===== src/rtl/pipe_hazard_ctrl.sv =====
// pipe_hazard_ctrl
//   Hazard controller for an in-order pipeline. It tracks the destination
//   records of the NSTG post-decode stages (stage 1 = EX, stage NSTG = WB),
//   stalls ID on a load-use dependency, picks EX operand forward sources,
//   squashes IF/ID on a taken branch, and freezes while data memory is busy.
//
// Ports
//   clk_i, rst_i               clock, async active-low reset
//   id_valid_i                 ID holds a real instruction
//   id_rs_i/id_rt_i            ID source registers
//   id_use_rs_i/id_use_rt_i    source actually read
//   id_wr_i/id_rd_i/id_load_i  ID destination write, address, load flag
//   br_taken_i                 branch/jump resolved taken in ID
//   mem_busy_i                 data memory not ready; freeze everything
//   pc_write_o/ifid_write_o    PC and IF/ID update enables
//   ifid_flush_o               clear IF/ID
//   bubble_o                   zero ID control into ID/EX
//   fwd_a_o/fwd_b_o            EX operand source: 0 = reg file, k = stage k+1
//   stall_cnt_o/flush_cnt_o    saturating event counters
//
// Build option
//   PIPE_HAZARD_CTRL_STATS_EN  enables the stall/flush counters; without it
//                              both counter outputs are tied to zero.

module pipe_hazard_ctrl #(
  parameter int ADDR_W   = 5,
  parameter int NSTG     = 3,
  parameter int LOAD_LAT = 1,
  parameter int SEL_W    = 2
) (
  input  logic              clk_i,
  input  logic              rst_i,
  input  logic              id_valid_i,
  input  logic [ADDR_W-1:0] id_rs_i,
  input  logic [ADDR_W-1:0] id_rt_i,
  input  logic              id_use_rs_i,
  input  logic              id_use_rt_i,
  input  logic              id_wr_i,
  input  logic [ADDR_W-1:0] id_rd_i,
  input  logic              id_load_i,
  input  logic              br_taken_i,
  input  logic              mem_busy_i,
  output logic              pc_write_o,
  output logic              ifid_write_o,
  output logic              ifid_flush_o,
  output logic              bubble_o,
  output logic [SEL_W-1:0]  fwd_a_o,
  output logic [SEL_W-1:0]  fwd_b_o,
  output logic [15:0]       stall_cnt_o,
  output logic [15:0]       flush_cnt_o
);

  // Stage records. Load flags only matter where a load is not yet
  // forwardable, so they are kept for stages 1..LOAD_LAT only.
  logic [NSTG:1]     st_valid;
  logic [NSTG:1]     st_wr;
  logic [LOAD_LAT:1] st_load;
  logic [ADDR_W-1:0] st_rd [1:NSTG];
  logic [ADDR_W-1:0] ex_rs;
  logic [ADDR_W-1:0] ex_rt;
  logic              ex_use_rs;
  logic              ex_use_rt;

  logic hazard;
  logic busy;

  // Busy is masked by reset so the reset-time outputs stay at their
  // "empty pipeline" values regardless of mem_busy_i.
  assign busy = mem_busy_i & rst_i;

  always_comb begin
    hazard = 1'b0;
    for (int k = 1; k <= LOAD_LAT; k++) begin
      if (st_valid[k] && st_load[k] && st_wr[k] && (st_rd[k] != '0) &&
          ((id_use_rs_i && (st_rd[k] == id_rs_i)) ||
           (id_use_rt_i && (st_rd[k] == id_rt_i)))) begin
        hazard = 1'b1;
      end
    end
    hazard = hazard & id_valid_i;
  end

  assign pc_write_o   = ~(busy | hazard);
  assign ifid_write_o = ~(busy | hazard);
  assign bubble_o     = hazard & ~busy;
  assign ifid_flush_o = br_taken_i & id_valid_i & ~hazard & ~busy & rst_i;

  // Only valid bits need reset; data fields are don't-care while invalid.
  always_ff @(posedge clk_i or negedge rst_i) begin
    if (!rst_i) begin
      st_valid <= '0;
    end else if (!mem_busy_i) begin
      st_valid <= {st_valid[NSTG-1:1], id_valid_i & ~hazard};
    end
  end

  // A bubble also clears its control bits so a squashed slot can never
  // request a forward or look like a pending load.
  always_ff @(posedge clk_i) begin
    if (!mem_busy_i) begin
      ex_rs      <= id_rs_i;
      ex_rt      <= id_rt_i;
      ex_use_rs  <= id_use_rs_i & ~hazard;
      ex_use_rt  <= id_use_rt_i & ~hazard;
      st_wr[1]   <= id_wr_i & ~hazard;
      st_rd[1]   <= id_rd_i;
      st_load[1] <= id_load_i & ~hazard;
      for (int k = 2; k <= NSTG; k++) begin
        st_wr[k] <= st_wr[k-1];
        st_rd[k] <= st_rd[k-1];
      end
      for (int k = 2; k <= LOAD_LAT; k++) begin
        st_load[k] <= st_load[k-1];
      end
    end
  end

  // Walk from the oldest stage to the youngest so the youngest match wins.
  always_comb begin
    fwd_a_o = '0;
    fwd_b_o = '0;
    for (int k = NSTG; k >= 2; k--) begin
      if (st_valid[k] && st_wr[k] && (st_rd[k] != '0)) begin
        if (ex_use_rs && (st_rd[k] == ex_rs)) fwd_a_o = SEL_W'(k - 1);
        if (ex_use_rt && (st_rd[k] == ex_rt)) fwd_b_o = SEL_W'(k - 1);
      end
    end
  end

`ifdef PIPE_HAZARD_CTRL_STATS_EN
  logic [15:0] stall_cnt;
  logic [15:0] flush_cnt;

  always_ff @(posedge clk_i or negedge rst_i) begin
    if (!rst_i) begin
      stall_cnt <= '0;
      flush_cnt <= '0;
    end else begin
      if ((hazard || mem_busy_i) && (stall_cnt != 16'hFFFF))
        stall_cnt <= stall_cnt + 16'd1;
      if (ifid_flush_o && (flush_cnt != 16'hFFFF))
        flush_cnt <= flush_cnt + 16'd1;
    end
  end

  assign stall_cnt_o = stall_cnt;
  assign flush_cnt_o = flush_cnt;
`else
  assign stall_cnt_o = 16'h0000;
  assign flush_cnt_o = 16'h0000;
`endif

endmodule

===== config.mk =====
export PLATFORM = ihp-sg13g2
export DESIGN_NAME = pipe_hazard_ctrl
export DESIGN_NICKNAME = d
export VERILOG_FILES = /design/src/rtl/pipe_hazard_ctrl.sv
export SDC_FILE = /design/constraint.sdc
export NUM_CORES = 1
export LEC_CHECK = 0
export BUFFER_PORTS_ARGS = -buffer_cell sg13g2_buf_1
export CAP_MARGIN = 20
export CORE_ASPECT_RATIO = 1.4
export CORE_MARGIN = 20
export CORE_UTILIZATION = 45
export CTS_BUF_LIST = sg13g2_buf_16
export DETAILED_ROUTE_END_ITERATION = 8
export PLACE_DENSITY = 0.69
export REMOVE_ABC_BUFFERS = 1
export SYNTH_ARGS = -nofsm -noshare
export SYNTH_HDL_FRONTEND = slang
export SYNTH_SLANG_ARGS = --single-unit
export TNS_END_PERCENT = 10

===== constraint.sdc =====
create_clock -name clk_i -period 4.06 [get_ports clk_i]
set_input_delay 1.015 -clock clk_i [delete_from_list [all_inputs] [get_ports clk_i]]
set_output_delay 1.015 -clock clk_i [all_outputs]
set_load 0.01 [all_outputs]

==> qor.yml <==
outcome:
  status: "finished clean"
grt:
  grt_use_total_pct: 5.34
  first_global_vias: 1256
  grt_max_degree: 9
  antenna_found_initial: 0
  grt_pass1_wl_um: 8640
  overflow: 0
synth:
  synthCells: 180
  ys_types: 20
  yosys-top-cells-area: "dfrbpq_1 50%, mux2_1 16%, xor2_1 10%"
  synth.cell_area_um2: 3340
  yosysTopAreaCell: "dfrbpq_1"
  synth_warnings: 2
  synth_area_per_cell_um2: 18.5
  synth_seq_cells: 34
  synth_top_area_share_pct: 49.9
  ys_seq_area_share_pct: 49.9
die:
  start_util_pct: 46.9
  design.core.area_um2: 7120
  die_width_um: 113
  die_area_um2: 16000
  ioPinCount: 64
  tapCellCount: 0
  die_y_um: 142
  rows: 26
finish:
  final_core_util_pct: 59.0
  diodes: 0
  multi_input_area_um2: 1370
  register_area_um2: 1670
  area_delta_synth_final_pct: 26.0
  drive_gt1_share_pct: 3.54
  nets: 274
  fill_cells: 383
sta:
  setup_viol: 0
  maxSlewHeadroom_pct: 80.6
  period_share_pct: 80.1
  grt_setup_unrepaired: "no"
  holdWs_ns: 0.292
  fin_tns_setup_ns: 0
  min_period_ns: 3.25
  hold_viol: 0
  fmax_mhz: 308
  drv_fanout: 0
  tightest_slew_ns: 0.485
  finClkSkew_ns: 0.00341
  drv_slew: 0
clock_network:
  worstSkewPairLatency_ns: 0.16
  path_clk_slew_ns: 0.02
  post-cts-setup-buffers: 0
  clockBufferDepth: 2
  holdBufCountCts: 0
  cts_buffers: 9
  cts_tree: "done"
  root_buffer: "buf_16"
  cts_resized: 0
  clock_sinks: 34
  htree_levels: 3
detailed_routing:
  via_per_inst: 4.63
  vias: 1177
  metal4_length_um: 80
  drtIter0Drc: 47
  dr.pass1.iters: 4
  wirelength_um: 5720
  drc_errors: 0
  ant_nets: 0
  wl_metal2_um: 3460
  dr_wl_metal3_um: 2180
  wl_per_cell_um: 22.5
power_and_ir_drop:
  vdd_drop_max_uv: 1430
  leakage_uw: 0.206
  power_density_nw_per_um2: 253
placement:
  numPortBuffers: 31
  post-dp-hpwl_um: 4700
  globalplace.congestion: 0.505
worst_setup_path:
  worstSetupStartpointType: "input pin"
  cp-end-kind: "primary output"
  path_class: "in2out"
  required_ns: 3.04
  crit_fanout: 8
  crit_arrival_ns: 2.24
job:
  max-cap-violations: 0
hold_path:
  hold_class: "reg2reg"
[through the flow]
stage | instance area [µm²] | setup WS, ns | total power [µW] | std cells
2_1_floorplan | 3500 | 1.16 | 593 | 203
3_3_place_gp | 3760 | 0.790 | 622 | 239
3_5_place_dp | 3760 | 0.718 | 623 | 239
4_1_cts | 4210 | 0.715 | 1070 | 254
5_1_grt | 4210 | 0.625 | 1100 | 254
6_report | 4210 | 0.809 | 1060 | 254
[registers in the layout, summed over array words and instances (netlist names)]
register	flops
st_valid	3
st_rd	15
ex_rt	5
st_load	1
ex_rs	5
ex_use_rt	1
st_wr	3
ex_use_rs	1
[routing by layer]
| metal | vias up | share of wire, % | track usage [%] |
|---|---|---|---|
| Metal5 | - | 0 | 0 |
| Metal4 | 0 | 1.4 | 0 |
| Metal3 | 9 | 38 | 7.23 |
| Metal2 | 478 | 61 | 15.1 |
| Metal1 | 690 | - | - |
[power by group]
part           switching [µW]  internal, µW
clock                     117           326
combinational            37.8          52.3
sequential               32.1           498
[synth_stat cells (all sizes together)]
cell type and instances:
and2 1, nor3 2, a221oi 1, nand2 11
nor2 3, xor2 24, tiehi 1, nand3 8
nor2b 1, dfrbpq 34, o21ai 5, nor4 9
mux2 29, xnor2 6, tielo 1, nand2b 2
buf 38, inv 2, nand4 2
[kinds of logic after synthesis]
kind of cell    Yosys count  synth area share (%)
compound gates            6                  1.79
mux                      29                  15.8
buf+inv                  40                  8.64
flops                    34                  49.9
xor+xnor                 30                  13.0
simple gates             39                  10.4
other cells               2                 0.435
[path summary, 6_finish.rpt]
| path | from | endpoint | slack [ns] | depth (start not counted) |
|---|---|---|---|---|
| min in group asynchronous | rst_i | st_valid[3] | 1.10 | 1 |
| worst min-delay path | st_load | st_load | 0.29 | 2 |
| max in group asynchronous | rst_i | st_valid[1] | 2.94 | 1 |
| worst max register to register | st_rd[0][5] | st_load | 2.65 | 5 |
| worst max-delay path | id_rs_i[2] | bubble_o | 0.81 | 7 |
| worst min register to register | st_load | st_load | 0.29 | 2 |
[layout by cell type, fill, tap and decap left out]
cell type / count
xnor2_1: 6
nand3_1: 8
dfrbpq_1: 34
nor3_1: 2
xor2_1: 24
nor4_1: 9
tiehi: 31
nand4_1: 2
nand2_1: 11
o21ai_1: 5
tielo: 32
inv_1: 8
and2_1: 1
buf_16: 9
nor2b_1: 1
nand2b_1: 2
mux2_1: 29
buf_1: 36
a221oi_1: 1
nor2_1: 3
[worst max-delay path, cell delays in order]
cell and delay, ns:
buf_1 0.07, xor2_1 0.10, nor4_1 0.22, nand3_1 0.13, a221oi_1 0.44, and2_1 0.18, buf_1 0.10
[layout make-up]
class	instances	share of cell area (%)
clock buffers	9	9.71
inverters	2	0.259
repair buffers	36	6.21
multi-input cells	104	32.6
clock inverters	6	0.777
flip-flops and latches	34	39.6
tie cells	63	10.9
Power figures use the tool's default switching activity.
